### config.mk
export PLATFORM = asap7
export DESIGN_NAME = hermes_input_buffer
export DESIGN_NICKNAME = d
export VERILOG_FILES = /design/src/rtl/hermes_input_buffer.sv
export SDC_FILE = /design/constraint.sdc
export NUM_CORES = 1
export LEC_CHECK = 0
export BUFFER_PORTS_ARGS = -buffer_cell BUFx2_ASAP7_75t_R
export CORE_MARGIN = 2.5
export CORE_UTILIZATION = 30
export CORNER = TC
export DETAILED_ROUTE_END_ITERATION = 10
export GPL_TIMING_DRIVEN = 0
export PLACE_DENSITY = 0.51
export SLEW_MARGIN = 20
export SYNTH_ARGS = -nofsm -noshare
export SYNTH_HDL_FRONTEND = slang
export SYNTH_SLANG_ARGS = --single-unit
### constraint.sdc
# times in ps, capacitances in fF
create_clock -name clk_i -period 515 [get_ports clk_i]
set_clock_uncertainty 15 [all_clocks]
set_input_delay 51.5 -clock clk_i [delete_from_list [all_inputs] [get_ports clk_i]]
set_output_delay 51.5 -clock clk_i [all_outputs]
set_load 0.5 [all_outputs]
### src/rtl/hermes_input_buffer.sv
// Hermes router per-port input stage: circular FWFT flit FIFO with link credits, plus packet FSM.
// Optional HERMES_BUFFER_OCC_EN adds occupancy_o and a sticky overflow_o.
module hermes_input_buffer #(
   parameter int FLIT_SIZE   = 32,
   parameter int BUFFER_SIZE = 8
) (
   input  logic                 clk_i,
   input  logic                 rst_ni,
   input  logic                 rx_i,
   input  logic [FLIT_SIZE-1:0] data_i,
   output logic                 credit_o,
   output logic                 req_o,
   input  logic                 ack_i,
   output logic                 sending_o,
   output logic                 tx_o,
   output logic [FLIT_SIZE-1:0] data_o,
   input  logic                 credit_i
`ifdef HERMES_BUFFER_OCC_EN
   ,
   output logic [$clog2(BUFFER_SIZE):0] occupancy_o,
   output logic                         overflow_o
`endif
);

   localparam int AW = $clog2(BUFFER_SIZE);
   localparam int PW = AW + 1;

   typedef enum logic [2:0] {S_IDLE, S_REQ, S_HEADER, S_SIZE, S_PAYLOAD} state_t;

   state_t               state_q;
   logic [PW-1:0]        wr_ptr_q, wr_ptr_d;
   logic [PW-1:0]        rd_ptr_q, rd_ptr_d;
   logic [FLIT_SIZE-1:0] mem_q [BUFFER_SIZE];
   logic [FLIT_SIZE-1:0] cnt_q;
   logic                 req_q, sending_q;
   logic                 full, empty, wr_en, rd_en;

   // Pointers carry an extra wrap bit so full and empty are distinguishable.
   assign empty    = (wr_ptr_q == rd_ptr_q);
   assign full     = (wr_ptr_q[AW-1:0] == rd_ptr_q[AW-1:0]) && (wr_ptr_q[AW] != rd_ptr_q[AW]);
   assign credit_o = !full;
   assign wr_en    = rx_i && !full;
   assign tx_o     = sending_q && !empty;
   assign rd_en    = tx_o && credit_i;
   assign data_o   = mem_q[rd_ptr_q[AW-1:0]];
   assign req_o    = req_q;
   assign sending_o = sending_q;

   assign wr_ptr_d = wr_ptr_q + PW'(wr_en);
   assign rd_ptr_d = rd_ptr_q + PW'(rd_en);

   always_ff @(posedge clk_i or negedge rst_ni) begin
      if (!rst_ni) begin
         wr_ptr_q <= '0;
         rd_ptr_q <= '0;
      end else begin
         wr_ptr_q <= wr_ptr_d;
         rd_ptr_q <= rd_ptr_d;
      end
   end

   always_ff @(posedge clk_i) begin
      if (wr_en) mem_q[wr_ptr_q[AW-1:0]] <= data_i;
   end

   // Leaving S_IDLE always costs one cycle, so sending_o is seen low between packets.
   always_ff @(posedge clk_i or negedge rst_ni) begin
      if (!rst_ni) begin
         state_q   <= S_IDLE;
         req_q     <= 1'b0;
         sending_q <= 1'b0;
         cnt_q     <= '0;
      end else begin
         case (state_q)
            S_IDLE: begin
               if (!empty) begin
                  state_q <= S_REQ;
                  req_q   <= 1'b1;
               end
            end
            S_REQ: begin
               if (ack_i) begin
                  state_q   <= S_HEADER;
                  req_q     <= 1'b0;
                  sending_q <= 1'b1;
               end
            end
            S_HEADER: begin
               if (rd_en) state_q <= S_SIZE;
            end
            S_SIZE: begin
               if (rd_en) begin
                  cnt_q <= data_o;
                  if (data_o == '0) begin
                     state_q   <= S_IDLE;
                     sending_q <= 1'b0;
                  end else begin
                     state_q <= S_PAYLOAD;
                  end
               end
            end
            S_PAYLOAD: begin
               if (rd_en) begin
                  cnt_q <= cnt_q - FLIT_SIZE'(1);
                  if (cnt_q == FLIT_SIZE'(1)) begin
                     state_q   <= S_IDLE;
                     sending_q <= 1'b0;
                  end
               end
            end
            default: begin
               state_q   <= S_IDLE;
               req_q     <= 1'b0;
               sending_q <= 1'b0;
            end
         endcase
      end
   end

`ifdef HERMES_BUFFER_OCC_EN
   logic overflow_q;

   always_ff @(posedge clk_i or negedge rst_ni) begin
      if (!rst_ni)            overflow_q <= 1'b0;
      else if (rx_i && full)  overflow_q <= 1'b1;
   end

   assign occupancy_o = wr_ptr_q - rd_ptr_q;
   assign overflow_o  = overflow_q;
`endif

endmodule

### asap7_excerpts/config.mk
# Excerpt of asap7/config.mk
# The design's config.mk overrides what is set with ?=.
export DONT_USE_CELLS          = *x1p*_ASAP7* *xp*_ASAP7*
export DONT_USE_CELLS          += SDF* ICG*
export IO_PLACER_H             ?= M4
export IO_PLACER_V             ?= M5
export PLACE_DENSITY ?= 0.60
export MIN_ROUTING_LAYER       ?= M2
export MIN_CLK_ROUTING_LAYER   ?= M4
export MAX_ROUTING_LAYER       ?= M7
### asap7_excerpts/tech.lef
# Excerpt of asap7/lef/asap7_tech_1x_201209.lef
LAYER M1
  TYPE ROUTING ;
  DIRECTION VERTICAL ;
  PITCH 0.036 ;
  WIDTH 0.018 ;
END M1
LAYER M2
  TYPE ROUTING ;
  DIRECTION HORIZONTAL ;
  WIDTH 0.018 ;
  PITCH 0.045 0.036 ;
END M2
LAYER M3
  TYPE ROUTING ;
  DIRECTION VERTICAL ;
  PITCH 0.036 ;
  WIDTH 0.018 ;
END M3
LAYER M4
  TYPE ROUTING ;
  DIRECTION HORIZONTAL ;
  PITCH 0.048 ;
  WIDTH 0.024 ;
END M4
LAYER M5
  TYPE ROUTING ;
  DIRECTION VERTICAL ;
  PITCH 0.048 ;
  WIDTH 0.024 ;
END M5
LAYER M6
  TYPE ROUTING ;
  DIRECTION HORIZONTAL ;
  PITCH 0.064 ;
  WIDTH 0.032 ;
END M6
LAYER M7
  TYPE ROUTING ;
  DIRECTION VERTICAL ;
  PITCH 0.064 ;
  WIDTH 0.032 ;
  TYPE ROUTING ;
  DIRECTION VERTICAL ;
END M7
# Excerpt of asap7/lef/asap7sc7p5t_28_R_1x_220121a.lef
SITE asap7sc7p5t
  CLASS CORE ;
  SIZE 0.054 BY 0.270 ;
END asap7sc7p5t
### asap7_excerpts/setRC.tcl
# Excerpt of asap7/setRC.tcl
# Resistance in kohm and capacitance in fF, per um of wire. Final timing uses extracted values instead.
set_layer_rc -layer M2 -resistance 4.62311E-02 -capacitance 1.84542E-01
set_layer_rc -layer M3 -resistance 3.63251E-02 -capacitance 1.53955E-01
set_layer_rc -layer M4 -resistance 2.03083E-02 -capacitance 1.89434E-01
set_layer_rc -layer M5 -resistance 1.93005E-02 -capacitance 1.71593E-01
set_layer_rc -layer M6 -resistance 1.18619E-02 -capacitance 1.76146E-01
set_layer_rc -layer M7 -resistance 1.25311E-02 -capacitance 1.47030E-01
set_wire_rc -signal -resistance 3.23151E-02 -capacitance 1.73323E-01
set_wire_rc -clock -resistance 5.13971E-02 -capacitance 1.44549E-01
### asap7_excerpts/cells.lib
/* Excerpt of the cell library that the flow read, with its values unchanged. It holds, for a
   selection of cell families, the type with the most total area after synthesis (run 1). It also
   covers part of the worst setup path after synthesis (run 1). Delay tables are given for some arcs
   of that path, cut to the rows and columns near its slews and loads. Where several tables fit an
   arc's edges, the slowest sets its delay; tables that set no delay on this path are left out. All
   files have the units and conditions of the first. Other cells, attributes and tables are omitted.
   */
/* asap7/lib/NLDM/asap7sc7p5t_AO_RVT_TT_nldm_211120.lib.gz */
library (asap7sc7p5t_AO_RVT_TT_nldm_211120) {
  delay_model : table_lookup;
  capacitive_load_unit (1,ff);
  leakage_power_unit : "1pW";
  time_unit : "1ps";
  voltage_unit : "1V";
  input_threshold_pct_fall : 50;
  input_threshold_pct_rise : 50;
  nom_temperature : 25;
  nom_voltage : 0.7;
  output_threshold_pct_fall : 50;
  output_threshold_pct_rise : 50;
  slew_lower_threshold_pct_fall : 10;
  slew_lower_threshold_pct_rise : 10;
  slew_upper_threshold_pct_fall : 90;
  slew_upper_threshold_pct_rise : 90;
  operating_conditions (PVT_0P7V_25C) {
    process : 1;
    temperature : 25;
    voltage : 0.7;
  }
  lu_table_template (delay_template_7x7_x1) {
    variable_1 : input_net_transition;
    variable_2 : total_output_net_capacitance;
  }
  cell (AO21x1_ASAP7_75t_R) {
    area : 0.08748;
    leakage_power () {
      value : 121.333;
    }
    pin (Y) {
      direction : output;
      function : "(A1 * A2) + (B)";
    }
    pin (A1) {
      direction : input;
      capacitance : 0.556025;
    }
    pin (A2) {
      direction : input;
      capacitance : 0.57002;
    }
    pin (B) {
      direction : input;
      capacitance : 0.570737;
    }
  }
  cell (AO33x2_ASAP7_75t_R) {
    area : 0.1458;
    pin (Y) {
      direction : output;
      function : "(A1 * A2 * A3) + (B1 * B2 * B3)";
      timing () {
        related_pin : "B3";
        timing_sense : positive_unate;
        timing_type : combinational;
        when : "(A1 * A2 * !A3 * B1 * B2)";
        cell_fall (delay_template_7x7_x1) {
          index_1 ("20, 40");
          index_2 ("1.44, 2.88");
          values ( \
            "45.3435, 49.5949", \
            "51.9634, 56.2183" \
          );
        }
      }
    }
    pin (A1) {
      direction : input;
      capacitance : 0.492687;
    }
    pin (A2) {
      direction : input;
      capacitance : 0.428966;
    }
    pin (A3) {
      direction : input;
      capacitance : 0.462165;
    }
    pin (B1) {
      direction : input;
      capacitance : 0.525446;
    }
    pin (B2) {
      direction : input;
      capacitance : 0.467888;
    }
    pin (B3) {
      direction : input;
      capacitance : 0.489034;
    }
  }
}
/* asap7/lib/NLDM/asap7sc7p5t_INVBUF_RVT_TT_nldm_220122.lib.gz */
library (asap7sc7p5t_INVBUF_RVT_TT_nldm_211120) {
  lu_table_template (delay_template_7x7_x1) {
    variable_1 : input_net_transition;
    variable_2 : total_output_net_capacitance;
  }
  cell (BUFx2_ASAP7_75t_R) {
    area : 0.0729;
    pin (Y) {
      direction : output;
      function : "A";
      timing () {
        related_pin : "A";
        timing_sense : positive_unate;
        timing_type : combinational;
        cell_fall (delay_template_7x7_x1) {
          index_1 ("20, 40");
          index_2 ("2.88, 5.76");
          values ( \
            "26.8191, 32.0155", \
            "33.4216, 38.7057" \
          );
        }
      }
    }
    pin (A) {
      direction : input;
      capacitance : 0.534279;
    }
  }
  cell (INVx1_ASAP7_75t_R) {
    area : 0.04374;
    pin (Y) {
      direction : output;
      function : "!A";
      timing () {
        related_pin : "A";
        timing_sense : negative_unate;
        timing_type : combinational;
        cell_rise (delay_template_7x7_x1) {
          index_1 ("20, 40, 80");
          index_2 ("1.44, 2.88");
          values ( \
            "15.2686, 21.1646", \
            "20.6986, 28.2361", \
            "28.1233, 38.7407" \
          );
        }
      }
    }
    pin (A) {
      direction : input;
      capacitance : 0.619928;
    }
  }
}
/* asap7/lib/NLDM/asap7sc7p5t_SEQ_RVT_TT_nldm_220123.lib */
library (asap7sc7p5t_SEQ_RVT_TT_nldm_220123) {
  lu_table_template (delay_template_7x7) {
    variable_1 : input_net_transition;
    variable_2 : total_output_net_capacitance;
  }
  cell (DFFASRHQNx1_ASAP7_75t_R) {
    area : 0.37908;
    pin (QN) {
      direction : output;
      function : "IQN";
      timing () {
        related_pin : "CLK";
        timing_sense : non_unate;
        timing_type : rising_edge;
        cell_fall (delay_template_7x7) {
          index_1 ("5, 10");
          index_2 ("2.88, 5.76");
          values ( \
            "67.2161, 80.6453", \
            "68.9454, 82.3745" \
          );
        }
      }
    }
    pin (CLK) {
      direction : input;
      capacitance : 0.462899;
    }
    pin (D) {
      direction : input;
      capacitance : 0.561679;
    }
    pin (RESETN) {
      direction : input;
      capacitance : 0.73979;
    }
    pin (SETN) {
      direction : input;
      capacitance : 1.07945;
    }
    ff (IQN,IQNN) {
      clear : "!SETN";
      clocked_on : "CLK";
      next_state : "!D";
      preset : "!RESETN";
    }
  }
  cell (DFFHQNx1_ASAP7_75t_R) {
    area : 0.2916;
    leakage_power () {
      value : 229.737;
    }
    pin (QN) {
      direction : output;
      function : "IQN";
    }
    pin (CLK) {
      direction : input;
      capacitance : 0.474736;
    }
    pin (D) {
      direction : input;
      capacitance : 0.558822;
    }
    ff (IQN,IQNN) {
      clocked_on : "CLK";
      next_state : "!D";
    }
  }
}
/* asap7/lib/NLDM/asap7sc7p5t_SIMPLE_RVT_TT_nldm_211120.lib.gz */
library (asap7sc7p5t_SIMPLE_RVT_TT_nldm_211120) {
  lu_table_template (delay_template_7x7_x1) {
    variable_1 : input_net_transition;
    variable_2 : total_output_net_capacitance;
  }
  cell (NAND2x1_ASAP7_75t_R) {
    area : 0.08748;
    leakage_power () {
      value : 91.2355;
    }
    pin (Y) {
      direction : output;
      function : "(!A) + (!B)";
    }
    pin (A) {
      direction : input;
      capacitance : 0.990183;
    }
    pin (B) {
      direction : input;
      capacitance : 0.990331;
    }
  }
  cell (NOR2x1_ASAP7_75t_R) {
    area : 0.08748;
    leakage_power () {
      value : 82.0628;
    }
    pin (Y) {
      direction : output;
      function : "(!A * !B)";
      timing () {
        related_pin : "B";
        timing_sense : negative_unate;
        timing_type : combinational;
        cell_fall (delay_template_7x7_x1) {
          index_1 ("20, 40");
          index_2 ("0.72, 1.44, 2.88");
          values ( \
            "11.6821, 14.8341, 19.867", \
            "15.2783, 19.5744, 26.2043" \
          );
        }
      }
    }
    pin (A) {
      direction : input;
      capacitance : 1.00136;
    }
    pin (B) {
      direction : input;
      capacitance : 1.01718;
    }
  }
  cell (OR4x1_ASAP7_75t_R) {
    area : 0.10206;
    pin (Y) {
      direction : output;
      function : "(A) + (B) + (C) + (D)";
      timing () {
        related_pin : "D";
        timing_sense : positive_unate;
        timing_type : combinational;
        cell_fall (delay_template_7x7_x1) {
          index_1 ("5, 10, 20");
          index_2 ("0.72, 1.44, 2.88, 5.76");
          values ( \
            "36.674, 40.7448, 47.3437, 58.3922", \
            "37.6846, 41.7428, 48.3407, 59.393", \
            "39.549, 43.6281, 50.2253, 61.2706" \
          );
        }
      }
    }
    pin (A) {
      direction : input;
      capacitance : 0.596175;
    }
    pin (B) {
      direction : input;
      capacitance : 0.551855;
    }
    pin (C) {
      direction : input;
      capacitance : 0.547777;
    }
    pin (D) {
      direction : input;
      capacitance : 0.567232;
    }
  }
  cell (OR5x1_ASAP7_75t_R) {
    area : 0.11664;
    pin (Y) {
      direction : output;
      function : "(A) + (B) + (C) + (D) + (E)";
      timing () {
        related_pin : "E";
        timing_sense : positive_unate;
        timing_type : combinational;
        cell_fall (delay_template_7x7_x1) {
          index_1 ("10, 20");
          index_2 ("0.72, 1.44, 2.88");
          values ( \
            "46.5301, 51.051, 58.3369", \
            "48.4148, 52.9409, 60.2208" \
          );
        }
      }
    }
    pin (A) {
      direction : input;
      capacitance : 0.516661;
    }
    pin (B) {
      direction : input;
      capacitance : 0.469667;
    }
    pin (C) {
      direction : input;
      capacitance : 0.468006;
    }
    pin (D) {
      direction : input;
      capacitance : 0.468636;
    }
    pin (E) {
      direction : input;
      capacitance : 0.505944;
    }
  }
}
# Word-level counts from Yosys, hierarchy flattened
# Memories as Yosys holds them, arrays and structs flattened.
# Index checks and enable logic that the tools add are counted.
[op_classes]
addsub = 3
n_mul = 0
div = 0
magnitude_cmp = 0
eq_ne = 15
shifts = 0
n_mux = 22
bitwise_logic = 2
reduce_logical = 15
[ops]
columns = ["operator", "n"]
rows = [
  ["2-to-1 mux 32 bit", 2],
  ["one-hot mux 32 bit (2 select lines)", 1],
  ["equality test 32 x 1 -> 1 bit, second input constant", 1],
  ["logical NOT 32 bit", 1],
  ["subtractor 32 x 1 -> 32 bit, second input constant", 1],
  ["2-to-1 mux 3 bit", 7],
  ["one-hot mux 3 bit (5 select lines)", 1],
  ["!= test 2 bit, second input constant", 7],
  ["AND reduction 6 bit", 2],
  ["2-to-1 mux 1 bit", 9],
  ["adder 4 x 1 -> 4 bit", 2],
  ["equality test 3 x 2 -> 1 bit, second input constant", 2],
  ["AND reduction 3 bit", 2],
  ["equality test 4 bit", 1],
  ["logical AND 1 bit", 4],
  ["one-hot mux 1 bit (4 select lines)", 1],
  ["equality test 3 x 1 -> 1 bit, second input constant", 1],
  ["equality test 3 bit", 1],
  ["equality test 3 bit, second input constant", 1],
  ["logical NOT 3 bit", 1],
  ["one-hot mux 1 bit (3 select lines)", 1],
  ["OR reduction 3 bit", 1],
  ["logical NOT 1 bit", 2],
  ["inverter 1 bit", 2],
  ["3 further kinds", 3],
]
[word_totals]
register_bits = 45
latch_bits = 0
ramBits = 256
rom_bits = 0
input_bits = 37
out_inout_bits = 36
n_memories = 1
[mem_list]
columns = ["name", "depth", "width", "rd", "rd_ports_with_merged_regs", "write_ports", "line", "source"]
rows = [
  ["mem_q", 8, 32, 1, 0, 1, "33", "logic [FLIT_SIZE-1:0] mem_q [BUFFER_SIZE];"],
]

# Depth between registers and ports, before layout
# Gate-level depths: netlist (run 1).
[logic_depth]
word_depth = 6
depth_mapped = 11

# Least setup slack after synthesis (run 1)
# Ideal clock, no wire load.
[synth_path]
kind = "register to register"
start = "register rd_ptr_q[2]"
end = "register sending_q (netlist: sending_o)"
setup_time_ps = 7.8
arrival_time_ps = 345.0
path_slack_ps = 147.2
stages_incl_launch_ff = 9
path_buffers = 1
synth_period_minus_slack_ps = 367.8
cell_sequence = "DFFASRHQNx1 INVx1 NOR2x1 BUFx2 AO33x2 OR4x1 OR5x1 OR4x1 AO31x2"
[synth_via]
elab_chain_len = 6
[synth_rtl]
columns = ["element", "line", "source"]
rows = [
  ["from (decl)", "32", "logic [PW-1:0] rd_ptr_q, rd_ptr_d;"],
  ["from (signal assigned)", "58", "rd_ptr_q <= rd_ptr_d;"],
  ["parallel branches: the longest is 5 deep, another holds memory (8 x 32 bit)", "-", ""],
  ["AND reduction 6 bit (no source line) *", "-", ""],
  ["to (signal assigned)", "71", "sending_q <= 1'b0;"],
  ["to (signal assigned)", "85", "sending_q <= 1'b1;"],
  ["to (signal assigned)", "96", "sending_q <= 1'b0;"],
  ["to (decl)", "35", "logic req_q, sending_q;"],
]
# Mark *: on every way between the ends.
# A chain may end at the register's enable or synchronous reset.

# Final worst setup path (run 1)
[layout_path]
start = "register rd_ptr_q[2]"
end = "output data_o[0]"
[layout_via]
elab_chain_len = 1
[layout_rtl]
columns = ["element", "line", "source"]
rows = [
  ["memory (8 x 32 bit)", "-", ""],
  ["to (decl)", "16", "output logic [FLIT_SIZE-1:0] data_o,"],
]
# No other way between the ends.

# Use of the excerpt's cells after synthesis (run 1)
[synth_cells_by_type]
columns = ["lib_cell", "n", "area_um2"]
rows = [
  ["DFFHQNx1", 256, 74.650],
  ["NAND2x1", 264, 23.095],
  ["AO21x1", 258, 22.570],
  ["NOR2x1", 227, 19.858],
  ["DFFASRHQNx1", 45, 17.059],
  ["AO33x2", 52, 7.582],
  ["BUFx2", 82, 5.978],
  ["OR4x1", 20, 2.041],
  ["INVx1", 35, 1.531],
  ["OR5x1", 4, 0.467],
  ["other types (28)", 315, 34.584],
  ["all cells", 1558, 209.413],
]

# Slew, load and delay along the worst setup path after synthesis (run 1)
# Ideal clock, no wire load.
[synth_path_start]
kind = "register to register"
launch_clock_arrival_ps = 0.0
[synth_arcs]
columns = ["lib_cell", "arc", "edge_in_out", "input_slew_ps", "fanout", "output_load_fF", "cell_delay_ps", "t_out_ps"]
rows = [
  ["DFFASRHQNx1", "CLK -> QN", "rise -> fall", 0.0, 5, 3.59, 68.8, 68.8],
  ["INVx1", "A -> Y", "fall -> rise", 42.7, 3, 2.51, 27.0, 95.7],
  ["NOR2x1", "B -> Y", "rise -> fall", 31.9, 5, 2.38, 21.6, 117.3],
  ["BUFx2", "A -> Y", "fall -> fall", 23.6, 10, 4.72, 31.3, 148.6],
  ["AO33x2", "B3 -> Y", "fall -> fall", 20.5, 2, 1.09, 44.5, 193.1],
  ["OR4x1", "D -> Y", "fall -> fall", 14.3, 1, 0.51, 37.3, 230.4],
  ["OR5x1", "E -> Y", "fall -> fall", 12.5, 1, 0.57, 46.0, 276.4],
  ["OR4x1", "D -> Y", "fall -> fall", 15.0, 2, 2.04, 45.4, 321.8],
  ["AO31x2", "A3 -> Y", "fall -> fall", 23.1, 1, 0.56, 23.1, 345.0],
]
[synth_path_end]
arrival_time_ps = 345.0
required_time_ps = 492.2
path_slack_ps = 147.2

==> results.sh, run 1 <==
export IMPL_clkSinkCount=301
export IMPL_layout_common_cells="NAND2x1 (264), AO21x1 (258), DFFHQNx1 (256)"
export IMPL_die_height_um=31.4
export IMPL_cp_required_ps=449
export IMPL_timing_setup_tns_ps=0
export IMPL_area_growth_pct=13.2
export IMPL_yosys_register_bits=301
export IMPL_multi_input_area_um2=105
export IMPL_post_route_period_util_pct=95.8
export IMPL_critical_path_depth=6
export IMPL_critPathKind="flop to primary output"
export IMPL_start_util_pct=30.3
export IMPL_grt_pass1_wl_um=9360
export IMPL_die_area_um2=987
export IMPL_drc_errors=0
export IMPL_slew_headroom_pct=32.9
export IMPL_cts_buffer_depth=3
export IMPL_rr_endpoint="state_q[2]$_DFFE_PN0P_"
export IMPL_mostFrequentLayoutCell="NAND2x1"
export IMPL_cts_setup_buffers=0
export IMPL_worst_slew_pin_slew_ps=215
export IMPL_p_sw_mw=1.71
export IMPL_use_m3_pct=15.5
export IMPL_grt_use_m2_pct=19.3
export IMPL_ff2ff_setup_slack_ps=44
export IMPL_ir_drop_v=0.00480
export IMPL_swShare_pct=38.2
export IMPL_drt_total_wl_um=6760
export IMPL_status="completed"
export IMPL_crit_family="buffers and inverters"
export IMPL_yosysUniqueCellTypes=38
export IMPL_antenna_cells=0
export IMPL_htreeDepth=1
export IMPL_cts_root_buf="BUFx8"
export IMPL_viasPerCell=7.88
export IMPL_critPathMaxStageDelay_ps=78
export IMPL_core_um2=690
export IMPL_syn_area_um2=209
export IMPL_portBuffers=72
export IMPL_startpoint="rd_ptr_q[2]$_DFF_PN0_"
export IMPL_die_w_um=31.4
export IMPL_crit_arrival_ps=427
export IMPL_maxSlewViolCount=0
export IMPL_gp_congestion=0.563
export IMPL_combinationalPowerShare_pct=50.6
export IMPL_boundaryPins=73
export IMPL_fin_crit_ps=493
export IMPL_crit_top_cell="BUFx2"
export IMPL_syn_mean_instance_area_um2=0.134
export IMPL_pwr_share_seq_pct=36.8
export IMPL_grt_pass1_vias=13800
export IMPL_synth_seq_area_share_pct=43.8
export IMPL_cts_buffers_inserted=19
export IMPL_hp_class="input port to flop"
export IMPL_crit_slowest_cell="DFFASRHQNx1"
export IMPL_dp_hpwl_um=4620
export IMPL_rows=97
export IMPL_finalSetupViolations=0
export IMPL_cp_max_fo=10
export IMPL_final_net_count=1807
export IMPL_avgRoutedWirePerCell_um=3.34
export IMPL_crit_chain="INVx1 -> NOR2x1 -> BUFx2 -> OA211x2 -> OR4x1 -> BUFx2"
export IMPL_critPathCapture="data_o[0]"
export IMPL_nFillCells=3258
export IMPL_final_seq_area_um2=91.7
export IMPL_clkPwrFrac_pct=12.6
export IMPL_grtUsageTotal_pct=7.84
export IMPL_m4_usage_pct=2.03
export IMPL_clkTransAtPathRegs_ps=17
export IMPL_p_int_mw=2.76
export IMPL_cts_tree="built"
export IMPL_endpoint_kind="primary output"
export IMPL_firstDrtPassIters=6
export IMPL_start_kind="flop"
export IMPL_r2r_start="rd_ptr_q[2]$_DFF_PN0_"
export IMPL_leakage_nw=184
export IMPL_grt_ovfl_total=0
export IMPL_grt_max_degree=46
export IMPL_hold_slack_ps=7.21
export IMPL_drive_gt1_share_pct=28.3
export IMPL_ant_nets=0
export IMPL_critPathBufInv=3
export IMPL_rsz0062_at_grt="false"
export IMPL_grt_busiest_layer="M2"
export IMPL_netlist_instances=1558
export IMPL_worstRegToRegCells=8
export IMPL_via_count=16000
export IMPL_final_hold_viol_count=0
export IMPL_power_density_nw_per_um2=18800
export IMPL_yosys_warnings=1
export IMPL_drv_cap=0
export IMPL_clk_latency_ps=93
export IMPL_max_clock_freq_mhz=2030
export IMPL_drt_iter0_markers=386
[power groups by stage]
| stage | logic [mW] | registers [mW] | clock network [mW] |
|---|---|---|---|
| 6_report | 2.26 | 1.64 | 0.564 |
| 4_1_cts | 2.26 | 1.64 | 0.569 |
| 2_1_floorplan | 1.74 | 1.63 | 0 |
| 5_1_grt | 2.37 | 1.67 | 0.588 |
| 3_5_place_dp | 2.24 | 1.67 | 0 |
| 3_3_place_gp | 2.24 | 1.67 | 0 |
[timing repair]
item,CTS,global route
gates resized for setup,0,1
hold buffers,75,0
hold endpoints to repair,305,0
setup endpoints to repair,0,1
[how the worst min path moves through the flow]
stage | endpoint | cells past startpoint | start | slack, ps
floorplan | cnt_q[0]$_DFFE_PN0P_ | 0 | rst_ni | 15
global placement | cnt_q[23]$_DFFE_PN0P_ | 1 | cnt_q[23]$_DFFE_PN0P_ | 44
detailed placement | cnt_q[23]$_DFFE_PN0P_ | 1 | cnt_q[23]$_DFFE_PN0P_ | 44
CTS | mem_q[0][13]$_DFFE_PP_ | 4 | data_i[13] | 6
global route | mem_q[0][13]$_DFFE_PP_ | 4 | data_i[13] | 4
finish | mem_q[0][13]$_DFFE_PP_ | 4 | data_i[13] | 7
[flip-flops by register name, summed over array words and instances, names as in the netlist]
name,flops
mem_q,256
cnt_q,32
rd_ptr_q,4
req_o,1
sending_o,1
wr_ptr_q,4
state_q,3
[Yosys cell counts (all sizes together)]
cell type	number	area, µm²
XOR2	5	0.802
INV	36	1.62
NAND3	1	0.160
AOI21	17	1.98
NAND2	265	23.2
OA211	18	2.10
XNOR2	6	0.962
AO33	52	7.58
BUF	131	11.5
OR3	8	0.700
OR2	33	2.89
AO31	3	0.700
AND4	13	1.33
TIEHI	1	0.0437
OAI21	14	1.63
DFFHQN	256	74.6
AOI22	6	0.875
OA21	55	5.61
OA22	2	0.292
OR4	20	2.04
AND2	17	1.49
OAI22	11	1.60
AO32	7	0.816
DFFASRHQN	45	17.1
NOR3	1	0.160
OR5	4	0.467
AO221	5	0.729
AND5	5	0.583
NOR2	227	19.9
AO22	6	0.787
AO21	258	22.6
AND3	30	2.62
[worst register-to-register path, stage by stage (launching register included)]
cell         delay (ps)
DFFASRHQNx1          78
INVx1                30
NOR2x1               36
BUFx2                53
OA211x2              50
OR4x1                58
OR5x1                62
OR4x1                57
AO31x2               29
[through the flow]
stage               cells  setup slack (ps)  total power [mW]  util [%]  cell area (µm²)
floorplan            1602               147              3.38         -              211
global placement     1917              48.0              3.90      32.4              224
detailed placement   1917              47.6              3.91      32.4              224
CTS                  2025              9.01              4.48      34.3              237
global route         2025              1.55              4.62      34.3              237
finish               2025              21.8              4.47      34.3              237
[cells by family after synthesis]
family / after synthesis / share of synthesized area, %
simple gates: 624 / 26.5
compound gates: 454 / 22.6
flops: 301 / 43.8
buf+inv: 167 / 6.25
xor+xnor: 11 / 0.842
other cells: 1 / 0.0209
[area by class of cell]
type | instances | area share (%)
plain buffers | 131 | 4.84
clock buffers | 29 | 3.16
clock inverters | 4 | 0.148
inverters | 36 | 0.683
multi-input cells | 1089 | 44.1
flip-flops and latches | 301 | 38.7
well taps | 243 | 2.99
tie cells | 45 | 0.831
repair buffers | 147 | 4.52
[per-layer routing]
metal	part of all wire (%)	routed length, µm	vias to the layer above
M1	-	-	5708
M2	42	2810	9199
M3	47	3160	959
M4	9.6	646	84
M5	2.1	144	0
M6	0	0	0
M7	0	0	-
No activity file was read; power rests on OpenSTA's default activity.
==> inputs of run 2 (changes only) <==
--- a/config.mk
+++ b/config.mk
@@ -11,6 +11,7 @@
 export CORNER = TC
 export DETAILED_ROUTE_END_ITERATION = 10
 export GPL_TIMING_DRIVEN = 0
+export HOLD_SLACK_MARGIN = 12.0
 export PLACE_DENSITY = 0.51
 export SLEW_MARGIN = 20
 export SYNTH_ARGS = -nofsm -noshare
==> run 2 against run 1 <==
Net effect: total power up 0.83%; non-clock buffer count is 45 higher; critical path type unchanged; cell area is 1.4% higher; wire length barely moved; critical endpoint unchanged; sequential power about the same; critical path depth unchanged; worst hold slack better by 7.7 ps.
==> results.sh, run 2 (synthesized netlist as in run 1, its figures left out) <==
export IMPL_status="completed"
export IMPL_rr_endpoint="state_q[2]$_DFFE_PN0P_"
export IMPL_leakage_nw=187
export IMPL_drc_errors=0
export IMPL_max_clock_freq_mhz=2040
export IMPL_antenna_cells=0
export IMPL_rows=97
export IMPL_power_density_nw_per_um2=18700
export IMPL_slew_headroom_pct=33.6
export IMPL_clkTransAtPathRegs_ps=17
export IMPL_maxSlewViolCount=0
export IMPL_ff2ff_setup_slack_ps=44
export IMPL_post_route_period_util_pct=95.3
export IMPL_worstRegToRegCells=8
export IMPL_p_sw_mw=1.71
export IMPL_grt_pass1_vias=14100
export IMPL_ir_drop_v=0.00483
export IMPL_grt_ovfl_total=0
export IMPL_hp_class="input port to async pin"
export IMPL_drv_cap=0
export IMPL_die_area_um2=987
export IMPL_crit_chain="INVx1 -> NOR2x1 -> BUFx2 -> OA211x2 -> OR4x1 -> BUFx2"
export IMPL_drive_gt1_share_pct=30.0
export IMPL_die_w_um=31.4
export IMPL_grt_pass1_wl_um=9420
export IMPL_cts_setup_buffers=0
export IMPL_clk_latency_ps=93
export IMPL_cts_buffers_inserted=19
export IMPL_critical_path_depth=6
export IMPL_setup_slack_ps=24.2
export IMPL_die_height_um=31.4
export IMPL_clkSinkCount=301
export IMPL_p_int_mw=2.79
export IMPL_avgRoutedWirePerCell_um=3.27
export IMPL_combinationalPowerShare_pct=51.0
export IMPL_layout_common_cells="BUFx2 (275), NAND2x1 (264), AO21x1 (258)"
export IMPL_final_hold_viol_count=0
export IMPL_critPathMaxStageDelay_ps=78
export IMPL_crit_top_cell="BUFx2"
export IMPL_endpoint_kind="primary output"
export IMPL_timing_setup_tns_ps=0
export IMPL_swShare_pct=38.1
export IMPL_finalSetupViolations=0
export IMPL_r2r_start="rd_ptr_q[2]$_DFF_PN0_"
export IMPL_ant_nets=0
export IMPL_cp_max_fo=10
export IMPL_largest_reg_flops=256
export IMPL_grt_max_degree=46
export IMPL_nFillCells=3306
export IMPL_dpl_worst_slack_ps=47.6
export IMPL_htreeDepth=1
export IMPL_area_growth_pct=14.7
export IMPL_core_um2=690
export IMPL_critPathKind="flop to primary output"
export IMPL_gp_congestion=0.563
export IMPL_cts_buffer_depth=3
export IMPL_drt_total_wl_um=6770
export IMPL_cts_root_buf="BUFx8"
export IMPL_portBuffers=72
export IMPL_cp_required_ps=449
export IMPL_crit_slowest_cell="DFFASRHQNx1"
export IMPL_drt_iter0_markers=372
export IMPL_final_net_count=1852
export IMPL_crit_family="buffers and inverters"
export IMPL_start_kind="flop"
export IMPL_viasPerCell=7.80
export IMPL_grtUsageTotal_pct=7.86
export IMPL_start_util_pct=30.3
export IMPL_rsz0062_at_grt="false"
export IMPL_crit_arrival_ps=424
export IMPL_pwr_share_seq_pct=36.5
export IMPL_dp_hpwl_um=4620
export IMPL_clkPwrFrac_pct=12.5
export IMPL_fin_crit_ps=491
export IMPL_boundaryPins=73
export IMPL_hold_slack_ps=14.9
export IMPL_via_count=16100
export IMPL_mostFrequentLayoutCell="BUFx2"
export IMPL_firstDrtPassIters=4
export IMPL_worst_slew_pin_slew_ps=213
export IMPL_cts_tree="built"
export IMPL_critPathBufInv=3
==> run 2: changes by cell type in the layout (fill, tap and decap cells not counted) <==
cell	change
BUFx2	+45
==> run 2: worst max path at each step <==
stage	start	end	slack (ps)
2_1_floorplan	rd_ptr_q[2]$_DFF_PN0_	sending_o$_DFFE_PN0P_	147
3_3_place_gp	rd_ptr_q[2]$_DFF_PN0_	state_q[2]$_DFFE_PN0P_	48
3_5_place_dp	rd_ptr_q[2]$_DFF_PN0_	state_q[2]$_DFFE_PN0P_	48
4_1_cts	rd_ptr_q[2]$_DFF_PN0_	data_o[6]	9
5_1_grt	rd_ptr_q[2]$_DFF_PN0_	data_o[0]	2
6_report	rd_ptr_q[2]$_DFF_PN0_	data_o[0]	24
==> run 2: power groups by stage <==
stage	Combinational (mW)	Clock (mW)	Sequential [mW]
after global placement	2.24	0	1.67
after CTS	2.30	0.569	1.64
after detailed placement	2.24	0	1.67
final	2.30	0.564	1.64
after floorplan	1.74	0	1.63
after global routing	2.41	0.588	1.67
==> run 2: per-layer routing <==
metal / up-vias / global-route usage (%) / routed length (µm)
M7: - / 0 / 0
M6: 0 / 0 / 0
M5: 0 / 1.11 / 141
M4: 96 / 2.03 / 641
M3: 986 / 15.6 / 3160
M2: 9260 / 19.4 / 2820
M1: 5798 / - / -
==> run 2: final cells by class <==
cell class	count	area, µm²	share of cell area [%]
plain buffers	131	11.5	4.78
clock buffers	29	7.49	3.12
clock inverters	4	0.350	0.146
inverters	36	1.62	0.674
multi-input cells	1089	105	43.5
flip-flops and latches	301	91.7	38.2
well taps	243	7.09	2.95
tie cells	45	1.97	0.819
repair buffers	192	14.0	5.83
==> run 2: what timing repair did <==
item	in CTS	in global routing
endpoints found under the setup margin	0	1
resized for setup	0	1
hold buffers	120	0
endpoints found under the hold margin	307	0
==> run 2: stage by stage <==
stage / cell area [µm²] / power, mW / utilization [%] / std cells
2_1_floorplan: 211 / 3.38 / - / 1602
3_3_place_gp: 224 / 3.90 / 32.4 / 1917
3_5_place_dp: 224 / 3.91 / 32.4 / 1917
4_1_cts: 240 / 4.51 / 34.8 / 2070
5_1_grt: 240 / 4.66 / 34.8 / 2070
6_report: 240 / 4.50 / 34.8 / 2070
==> run 2: tightest hold or removal path, delay by kind of cell <==
family | cells | cell delay, ps
buffers and inverters | 3 | 112
